## config.mk

```make
export PLATFORM = asap7
export DESIGN_NAME = heat_stencil_pipe_flat
export DESIGN_NICKNAME = d
export VERILOG_FILES = /design/src/rtl/heat_stencil_pipe_if.sv /design/src/rtl/heat_stencil_pipe.sv /design/src/flat_wrapper.sv
export SDC_FILE = /design/constraint.sdc
export NUM_CORES = 2
export LEC_CHECK = 0
export BUFFER_PORTS_ARGS = -buffer_cell BUFx2_ASAP7_75t_R
export CORE_MARGIN = 1.2
export CORE_UTILIZATION = 35
export CORNER = BC
export DETAILED_ROUTE_END_ITERATION = 7
export HOLD_SLACK_MARGIN = 12.0
export PLACE_DENSITY = 0.52
export RECOVER_POWER = 25
export SLEW_MARGIN = 25
export SYNTH_ARGS = -nofsm -noshare
export SYNTH_HDL_FRONTEND = slang
export SYNTH_SLANG_ARGS = --single-unit
```

## constraint.sdc

```tcl
# times in ps, capacitances in fF
create_clock -name clk -period 950 [get_ports clk]
set_input_delay 95 -clock clk [delete_from_list [all_inputs] [get_ports clk]]
set_output_delay 95 -clock clk [all_outputs]
set_load 1 [all_outputs]
```

## src/rtl/heat_stencil_pipe_if.sv

```systemverilog
// heat_stencil_pipe_if: node stream into and result stream out of heat_stencil_pipe.
//
// Handshake: a transfer happens on a rising clk edge where valid && ready are
// both 1. A source holds valid and its payload stable until that edge. A sink
// may raise or drop ready at any time. Here in_ready depends only on
// out_valid/out_ready and never on in_valid.
//
// Signals (master = node producer / result consumer, slave = the pipe):
//   in_valid, in_center, in_up, in_down, in_left, in_right, in_tag, in_last -> slave
//   in_ready                                                                 <- slave
//   out_valid, out_center, out_last                                          <- slave
//   out_ready                                                                -> slave
// WIDTH must match the WIDTH of the attached heat_stencil_pipe.
interface heat_stencil_pipe_if #(
  parameter int WIDTH = 32
);
  logic                    in_valid;
  logic                    in_ready;
  logic signed [WIDTH-1:0] in_center;
  logic signed [WIDTH-1:0] in_up;
  logic signed [WIDTH-1:0] in_down;
  logic signed [WIDTH-1:0] in_left;
  logic signed [WIDTH-1:0] in_right;
  logic [1:0]              in_tag;
  logic                    in_last;
  logic                    out_valid;
  logic                    out_ready;
  logic signed [WIDTH-1:0] out_center;
  logic                    out_last;

  modport master (
    output in_valid, in_center, in_up, in_down, in_left, in_right, in_tag, in_last,
    input  in_ready,
    input  out_valid, out_center, out_last,
    output out_ready
  );

  modport slave (
    input  in_valid, in_center, in_up, in_down, in_left, in_right, in_tag, in_last,
    output in_ready,
    output out_valid, out_center, out_last,
    input  out_ready
  );
endinterface

```

## src/rtl/heat_stencil_pipe.sv

```systemverilog
// heat_stencil_pipe: three-stage pipelined explicit heat-equation node update.
//   new = c + alpha * (up + down + left + right - 4c), signed WIDTH.FRAC fixed
//   point, saturating. A per-node tag selects free / hold / source / sink. A
//   running max of |new - c| is latched at the end of each sweep.
//
// Ports:
//   clk, reset_n  clock, asynchronous active-low reset
//   io            node input stream and result output stream (slave modport)
//   alpha         signed alpha*dt/dx^2, sampled with each accepted node
//   src_value     forced value for source nodes, sampled at accept
//   snk_value     forced value for sink nodes, sampled at accept
//   conv_thresh   unsigned convergence threshold on max_delta
//   sweep_done    one-cycle pulse after the last node of a sweep leaves
//   max_delta     largest |new - c| of the last completed sweep
//   converged     max_delta <= conv_thresh, updated with sweep_done
//
// Every stage moves together (global stall): advance = !out_valid || out_ready.
// A node accepted on edge k is presented on out_* after edge k+2 and is taken
// downstream on edge k+3 at the earliest.
module heat_stencil_pipe #(
  parameter int WIDTH = 32,
  parameter int FRAC  = 27
) (
  input  logic                    clk,
  input  logic                    reset_n,
  heat_stencil_pipe_if.slave      io,
  input  logic signed [WIDTH-1:0] alpha,
  input  logic signed [WIDTH-1:0] src_value,
  input  logic signed [WIDTH-1:0] snk_value,
  input  logic [WIDTH-1:0]        conv_thresh,
  output logic                    sweep_done,
  output logic [WIDTH-1:0]        max_delta,
  output logic                    converged
);
  localparam int LW = WIDTH + 3;      // laplacian width, cannot overflow
  localparam int PW = 2 * WIDTH + 3;  // full product width

  localparam logic [1:0] TAG_FREE = 2'b00;
  localparam logic [1:0] TAG_HOLD = 2'b01;
  localparam logic [1:0] TAG_SRC  = 2'b10;
  localparam logic [1:0] TAG_SNK  = 2'b11;

  localparam logic [WIDTH-1:0] SAT_MAX = {1'b0, {(WIDTH-1){1'b1}}};
  localparam logic [WIDTH-1:0] SAT_MIN = {1'b1, {(WIDTH-1){1'b0}}};

  logic advance;
  assign advance     = !io.out_valid || io.out_ready;
  assign io.in_ready = advance;

  // ---------------- S1: laplacian ----------------
  logic signed [LW-1:0] up_x, dn_x, lf_x, rt_x, c_x, lap_c;
  assign up_x  = {{3{io.in_up[WIDTH-1]}},     io.in_up};
  assign dn_x  = {{3{io.in_down[WIDTH-1]}},   io.in_down};
  assign lf_x  = {{3{io.in_left[WIDTH-1]}},   io.in_left};
  assign rt_x  = {{3{io.in_right[WIDTH-1]}},  io.in_right};
  assign c_x   = {{3{io.in_center[WIDTH-1]}}, io.in_center};
  assign lap_c = up_x + dn_x + lf_x + rt_x - (c_x <<< 2);

  logic                    s1_valid, s1_last;
  logic [1:0]              s1_tag;
  logic signed [WIDTH-1:0] s1_c, s1_alpha, s1_force;
  logic signed [LW-1:0]    s1_lap;

  always_ff @(posedge clk or negedge reset_n) begin
    if (!reset_n) begin
      s1_valid <= 1'b0;
      s1_last  <= 1'b0;
      s1_tag   <= TAG_FREE;
      s1_c     <= '0;
      s1_alpha <= '0;
      s1_force <= '0;
      s1_lap   <= '0;
    end else if (advance) begin
      s1_valid <= io.in_valid;
      s1_last  <= io.in_last;
      s1_tag   <= io.in_tag;
      s1_c     <= io.in_center;
      s1_alpha <= alpha;
      // Only one forced value is ever needed per node, so pick it here.
      s1_force <= (io.in_tag == TAG_SRC) ? src_value : snk_value;
      s1_lap   <= lap_c;
    end
  end

  // ---------------- S2: scaled step ----------------
  logic signed [PW-1:0]    a_x, l_x, prod, step_full;
  logic signed [WIDTH-1:0] step_sat;
  assign a_x       = {{(PW-WIDTH){s1_alpha[WIDTH-1]}}, s1_alpha};
  assign l_x       = {{(PW-LW){s1_lap[LW-1]}}, s1_lap};
  assign prod      = a_x * l_x;
  assign step_full = prod >>> FRAC;  // floor toward -inf

  // In range only when every bit above the WIDTH sign bit is a sign copy.
  always_comb begin
    step_sat = step_full[WIDTH-1:0];
    if (step_full[PW-1:WIDTH-1] != {(PW-WIDTH+1){step_full[PW-1]}})
      step_sat = step_full[PW-1] ? SAT_MIN : SAT_MAX;
  end

  logic                    s2_valid, s2_last;
  logic [1:0]              s2_tag;
  logic signed [WIDTH-1:0] s2_c, s2_force, s2_step;

  always_ff @(posedge clk or negedge reset_n) begin
    if (!reset_n) begin
      s2_valid <= 1'b0;
      s2_last  <= 1'b0;
      s2_tag   <= TAG_FREE;
      s2_c     <= '0;
      s2_force <= '0;
      s2_step  <= '0;
    end else if (advance) begin
      s2_valid <= s1_valid;
      s2_last  <= s1_last;
      s2_tag   <= s1_tag;
      s2_c     <= s1_c;
      s2_force <= s1_force;
      s2_step  <= step_sat;
    end
  end

  // ---------------- S3: sum, tag select, delta ----------------
  logic signed [WIDTH:0] sum_x, diff_x;
  logic [WIDTH:0]        abs_x;
  logic [WIDTH-1:0]      sum_sat, out_sel, delta_c;

  assign sum_x = {s2_c[WIDTH-1], s2_c} + {s2_step[WIDTH-1], s2_step};

  always_comb begin
    sum_sat = sum_x[WIDTH-1:0];
    if (sum_x[WIDTH] != sum_x[WIDTH-1])
      sum_sat = sum_x[WIDTH] ? SAT_MIN : SAT_MAX;
    out_sel = sum_sat;
    case (s2_tag)
      TAG_FREE: out_sel = sum_sat;
      TAG_HOLD: out_sel = s2_c;
      TAG_SRC:  out_sel = s2_force;
      TAG_SNK:  out_sel = s2_force;
      default:  out_sel = sum_sat;
    endcase
  end

  // |out - c| needs WIDTH+1 bits; clip it back into the positive WIDTH range.
  assign diff_x  = {out_sel[WIDTH-1], out_sel} - {s2_c[WIDTH-1], s2_c};
  assign abs_x   = diff_x[WIDTH] ? -diff_x : diff_x;
  assign delta_c = (abs_x[WIDTH:WIDTH-1] != 2'b00) ? SAT_MAX : abs_x[WIDTH-1:0];

  logic [WIDTH-1:0] out_delta;

  always_ff @(posedge clk or negedge reset_n) begin
    if (!reset_n) begin
      io.out_valid  <= 1'b0;
      io.out_center <= '0;
      io.out_last   <= 1'b0;
      out_delta     <= '0;
    end else if (advance) begin
      io.out_valid  <= s2_valid;
      io.out_center <= out_sel;
      io.out_last   <= s2_last;
      out_delta     <= delta_c;
    end
  end

  // ---------------- sweep max-change tracker ----------------
  logic [WIDTH-1:0] acc, acc_next;
  assign acc_next = (out_delta > acc) ? out_delta : acc;

  // Runs on the output handshake only, so stalls and bubbles never count.
  // The last node latches its own delta and clears acc in the same edge, so
  // the first node of the next sweep starts from zero with nothing lost.
  always_ff @(posedge clk or negedge reset_n) begin
    if (!reset_n) begin
      acc        <= '0;
      max_delta  <= '0;
      converged  <= 1'b0;
      sweep_done <= 1'b0;
    end else begin
      sweep_done <= 1'b0;
      if (io.out_valid && io.out_ready) begin
        if (io.out_last) begin
          max_delta  <= acc_next;
          converged  <= (acc_next <= conv_thresh);
          sweep_done <= 1'b1;
          acc        <= '0;
        end else begin
          acc <= acc_next;
        end
      end
    end
  end
endmodule

```

## src/flat_wrapper.sv

```systemverilog
// flat-port wrapper written by rule: the top's interface ports become plain ports
module heat_stencil_pipe_flat 
#(
  parameter int WIDTH = 32,
  parameter int FRAC  = 27
)
  (clk, reset_n, alpha, src_value, snk_value, conv_thresh, sweep_done, max_delta, converged, io_in_valid, io_in_center, io_in_up, io_in_down, io_in_left, io_in_right, io_in_tag, io_in_last, io_in_ready, io_out_valid, io_out_center, io_out_last, io_out_ready);
  heat_stencil_pipe_if #(.WIDTH(WIDTH)) io_i ();
  input  logic clk;
  input  logic reset_n;
  input  logic signed [WIDTH-1:0] alpha;
  input  logic signed [WIDTH-1:0] src_value;
  input  logic signed [WIDTH-1:0] snk_value;
  input  logic [WIDTH-1:0] conv_thresh;
  output logic sweep_done;
  output logic [WIDTH-1:0] max_delta;
  output logic converged;
  input wire logic [$bits(io_i.in_valid)-1:0] io_in_valid;
  input wire logic [$bits(io_i.in_center)-1:0] io_in_center;
  input wire logic [$bits(io_i.in_up)-1:0] io_in_up;
  input wire logic [$bits(io_i.in_down)-1:0] io_in_down;
  input wire logic [$bits(io_i.in_left)-1:0] io_in_left;
  input wire logic [$bits(io_i.in_right)-1:0] io_in_right;
  input wire logic [$bits(io_i.in_tag)-1:0] io_in_tag;
  input wire logic [$bits(io_i.in_last)-1:0] io_in_last;
  output wire logic [$bits(io_i.in_ready)-1:0] io_in_ready;
  output wire logic [$bits(io_i.out_valid)-1:0] io_out_valid;
  output wire logic [$bits(io_i.out_center)-1:0] io_out_center;
  output wire logic [$bits(io_i.out_last)-1:0] io_out_last;
  input wire logic [$bits(io_i.out_ready)-1:0] io_out_ready;
  assign io_i.in_valid = io_in_valid;
  assign io_i.in_center = io_in_center;
  assign io_i.in_up = io_in_up;
  assign io_i.in_down = io_in_down;
  assign io_i.in_left = io_in_left;
  assign io_i.in_right = io_in_right;
  assign io_i.in_tag = io_in_tag;
  assign io_i.in_last = io_in_last;
  assign io_in_ready = io_i.in_ready;
  assign io_out_valid = io_i.out_valid;
  assign io_out_center = io_i.out_center;
  assign io_out_last = io_i.out_last;
  assign io_i.out_ready = io_out_ready;
  heat_stencil_pipe #(.WIDTH(WIDTH), .FRAC(FRAC)) u_core (.clk(clk), .reset_n(reset_n), .io(io_i), .alpha(alpha), .src_value(src_value), .snk_value(snk_value), .conv_thresh(conv_thresh), .sweep_done(sweep_done), .max_delta(max_delta), .converged(converged));
endmodule
```

==> key figures <==
STA
  • RSZ-0062 raised after global routing: true
  • Max-slew violations: 49
  • Fmax: 1050 MHz
  • Least-Margin Pin Slew: between 300 and 400 ps
  • Final TNS setup: 0 ps
  • Slew HR: -10.4%
  • Final hold violation count: 0
  • Layout Skew: 11.9 ps
  • Final Cycle Share: between 90% and 100%
  • Final setup viols: 0
  • Fin crit period: 950 ps

Hold path
  • Worst Hold Endpoint: u_core.s1_valid$_DFFE_PN0P_
  • Worst Hold Path Cells: 2
  • Hold Path Class: input pin to flip-flop
  • Hold path start: io_in_valid

Logic synthesis
  • Mapped Area: 961 sq um
  • Mapped Cells: between 8000 and 9000
  • Library cells used by synthesis: 47
  • Top_reg_cell synth: DFFASRHQNx1
  • Seq/Total Area, Yosys: 14.4%
  • Area leader, netlist: FAx1
  • Top cells by area, synth: FAx1 (25%), DFFASRHQNx1 (14%), NOR2x1 (11%)
  • Post-synth top cells: INVx1 (2329), NOR2x1 (1217), FAx1 (1185)
  • Mapped Avg Cell Area: 0.113 sq um
  • Asr flop ratio synth: 100%
  • Yosys reg bits: between 300 and 400
  • Yosys top cell area share: 25.2%
  • Most numerous cell in the Yosys netlist: INVx1
  • Yosys warning count: 1

Layout
  • Synth-to-layout area growth: 9.51%
  • Most flops, register: u_core.s1_lap
  • Share of layout cells above drive strength 1: a little over a quarter
  • # diodes: 0
  • Register area: ~140 sq um
  • Multi-input logic area: between 600 and 700 sq um
  • Post-Route Utilization: 38.6%
  • Max reg flops: 35
  • Final nets: 10800
  • Layout fillers: roughly 14000

CTS
  • Clock root cell: BUFx16f
  • Total CTS buffers: 25
  • Clock tree sinks: roughly 370
  • Post-CTS Hold Buffers: 0
  • Clock Tree Buf Depth: 3
  • CTS tree: built
  • Worst-path clk slew: about 15 ps
  • Clock Latency Late Sink: just under 80 ps
  • H-tree levels: 1

Die
  • Die area: about 0.0030 sq mm
  • Starting Density: 35.3%
  • Top Ports: 364
  • Core Region: 0.00273 sq mm
  • Die width: 54.8 um
  • Site Rows: just under 200
  • Die height: 54.8 um

Drt
  • Antenna-violating nets left: 0
  • DRT iter0 DRCs: 1498
  • Wire per inst: 2.46 um
  • Drt drc: 0
  • Drt pass-1 iters: 5
  • Final wirelength: 24400 um
  • Via/cell ratio: around 6.9
  • Via count: 68400

Setup path
  • WP data required: 1009 ps
  • Worst r2r src: u_core.s2_c[0]$_DFFE_PN0P_
  • Worst r2r path cells: 42
  • Worst Setup Start Kind: flip-flop
  • Crit end category: flip-flop
  • R2R Path End: u_core.out_delta[2]$_DFFE_PN0P_
  • Register-to-register setup slack: 0.5 ps
  • CP dominant cell by count: MAJx2
  • CP max-delay cell: DFFASRHQNx1
  • Critical Path AT: 1009 ps
  • CP peak stage delay: between 40 and 50 ps
  • CP Max Fanout: 9
  • Cell family with most CP delay: compound AO/OA/AOI/OAI gates
  • WP buf/inv: 6
  • WS Path Type: flip-flop to flip-flop

Global routing
  • Vias in the first global route: 65600
  • Global-route wire length before repair: roughly 38000 um
  • Largest net degree at the start of global routing: 124
  • Tot GR Track Use: 9.76%
  • Grt ovf: 0

Outcome
  • Failing checks: slew limit
  • Outcome: finished with violations

Place
  • Port-buffer cells: 363
  • GPL Wtd Cong: 0.603
  • Post-DP HPWL: 21000 um

Job
  • Maxcap violations: 0
==> how the worst max path moves through the flow <==
stage,start,cells after the start,slack (ps),endpoint
2_1_floorplan,u_core.s2_c[1]$_DFFE_PN0P_,42,-58,u_core.out_delta[4]$_DFFE_PN0P_
3_3_place_gp,u_core.s2_step[0]$_DFFE_PN0P_,41,-7,u_core.out_delta[23]$_DFFE_PN0P_
3_5_place_dp,u_core.s2_step[0]$_DFFE_PN0P_,41,-18,u_core.out_delta[23]$_DFFE_PN0P_
4_1_cts,u_core.s2_step[0]$_DFFE_PN0P_,42,2,u_core.out_delta[23]$_DFFE_PN0P_
5_1_grt,u_core.s2_c[0]$_DFFE_PN0P_,42,-23,u_core.out_delta[2]$_DFFE_PN0P_
6_report,u_core.s2_c[0]$_DFFE_PN0P_,42,0.5,u_core.out_delta[2]$_DFFE_PN0P_
==> metrics by stage <==
stage               hold slack [ps]  cell area (sq um)  instances  setup slack (ps)
finish                         29.8               1050       9911             0.466
global placement               37.2               1030       9758             -7.12
CTS                            14.1               1040       9806              1.96
detailed placement             37.6               1030       9758             -18.1
floorplan                      35.6                977       8897             -58.5
global route                   22.5               1050       9911             -23.3
==> cell type report <==
| type | instances | area share (%) |
|---|---|---|
| Sequential cell | 366 | 13.2 |
| Clock inverter | 14 | 0.359 |
| Inverter | 2329 | 9.69 |
| Tap cell | 581 | 1.61 |
| Multi-Input combinational cell | 5367 | 65.2 |
| Timing Repair Buffer | 856 | 7.34 |
| Clock buffer | 32 | 1.11 |
| Tie cell | 366 | 1.52 |
==> routing by layer <==
| metal | track usage, % | vias up | routed length, um |
|---|---|---|---|
| M1 | - | 23900 | - |
| M3 | 21.7 | 3118 | 13100 |
| M6 | 0 | 0 | 0 |
| M7 | 0 | - | 0 |
| M5 | 1.18 | 2 | 526 |
| M2 | 22.7 | 41000 | 9050 |
| M4 | 1.47 | 341 | 1720 |
==> logic make-up (layout without fill, tap and decap cells) <==
logic type,count (synthesis),after routing,synth area share [%]
other cells,1,366,0.00455
simple gates,2359,2359,21.8
compound gates,1074,1074,12.6
fa+ha+maj,1406,1406,28.2
buf+inv,2798,3231,14.2
xor+xnor,528,528,8.81
flops,366,366,14.4
==> cells in the final DEF, fill, tap and decap left out, types with 6 or more instances in the layout <==
master,Yosys,layout
INVx1,2329,2324
NOR2x1,1217,1215
FAx1,1185,1185
BUFx2,463,371
AO21x1,367,366
DFFASRHQNx1,366,366
TIEHIx1,1,366
BUFx3,1,360
XNOR2x2,349,349
OR2x2,268,268
AND2x2,237,236
MAJx2,221,221
NAND2x1,203,203
OA21x2,192,192
XOR2x2,177,177
OR3x1,170,169
AND3x1,168,168
AOI21x1,115,115
BUFx6f,5,115
OAI21x1,76,76
OA211x2,72,72
AO32x1,43,43
OAI22x1,41,41
OA22x2,39,39
AO221x1,38,37
AND4x1,37,37
BUFx24,0,22
AO22x1,21,21
OR4x1,17,17
OA31x2,16,16
AOI22x1,13,13
NAND3x1,12,12
AOI211x1,11,11
AND5x1,10,10
AO31x2,8,8
NOR3x1,8,8
BUFx8,0,7
OR5x1,6,6
AO222x2,6,6
OA222x2,6,6
==> repair_timing <==
action                     in CTS  in global routing
gates resized for setup         0                 16
pin swaps                       0                 49
setup buffers                   2                 97
setup endpoints to repair      23                 62
cloned                          0                  3
hold endpoints to repair        0                  0
Power is left out: the tool's default activity adds up to more than one toggle a clock period on the data nets, which glitch-free logic cannot reach.
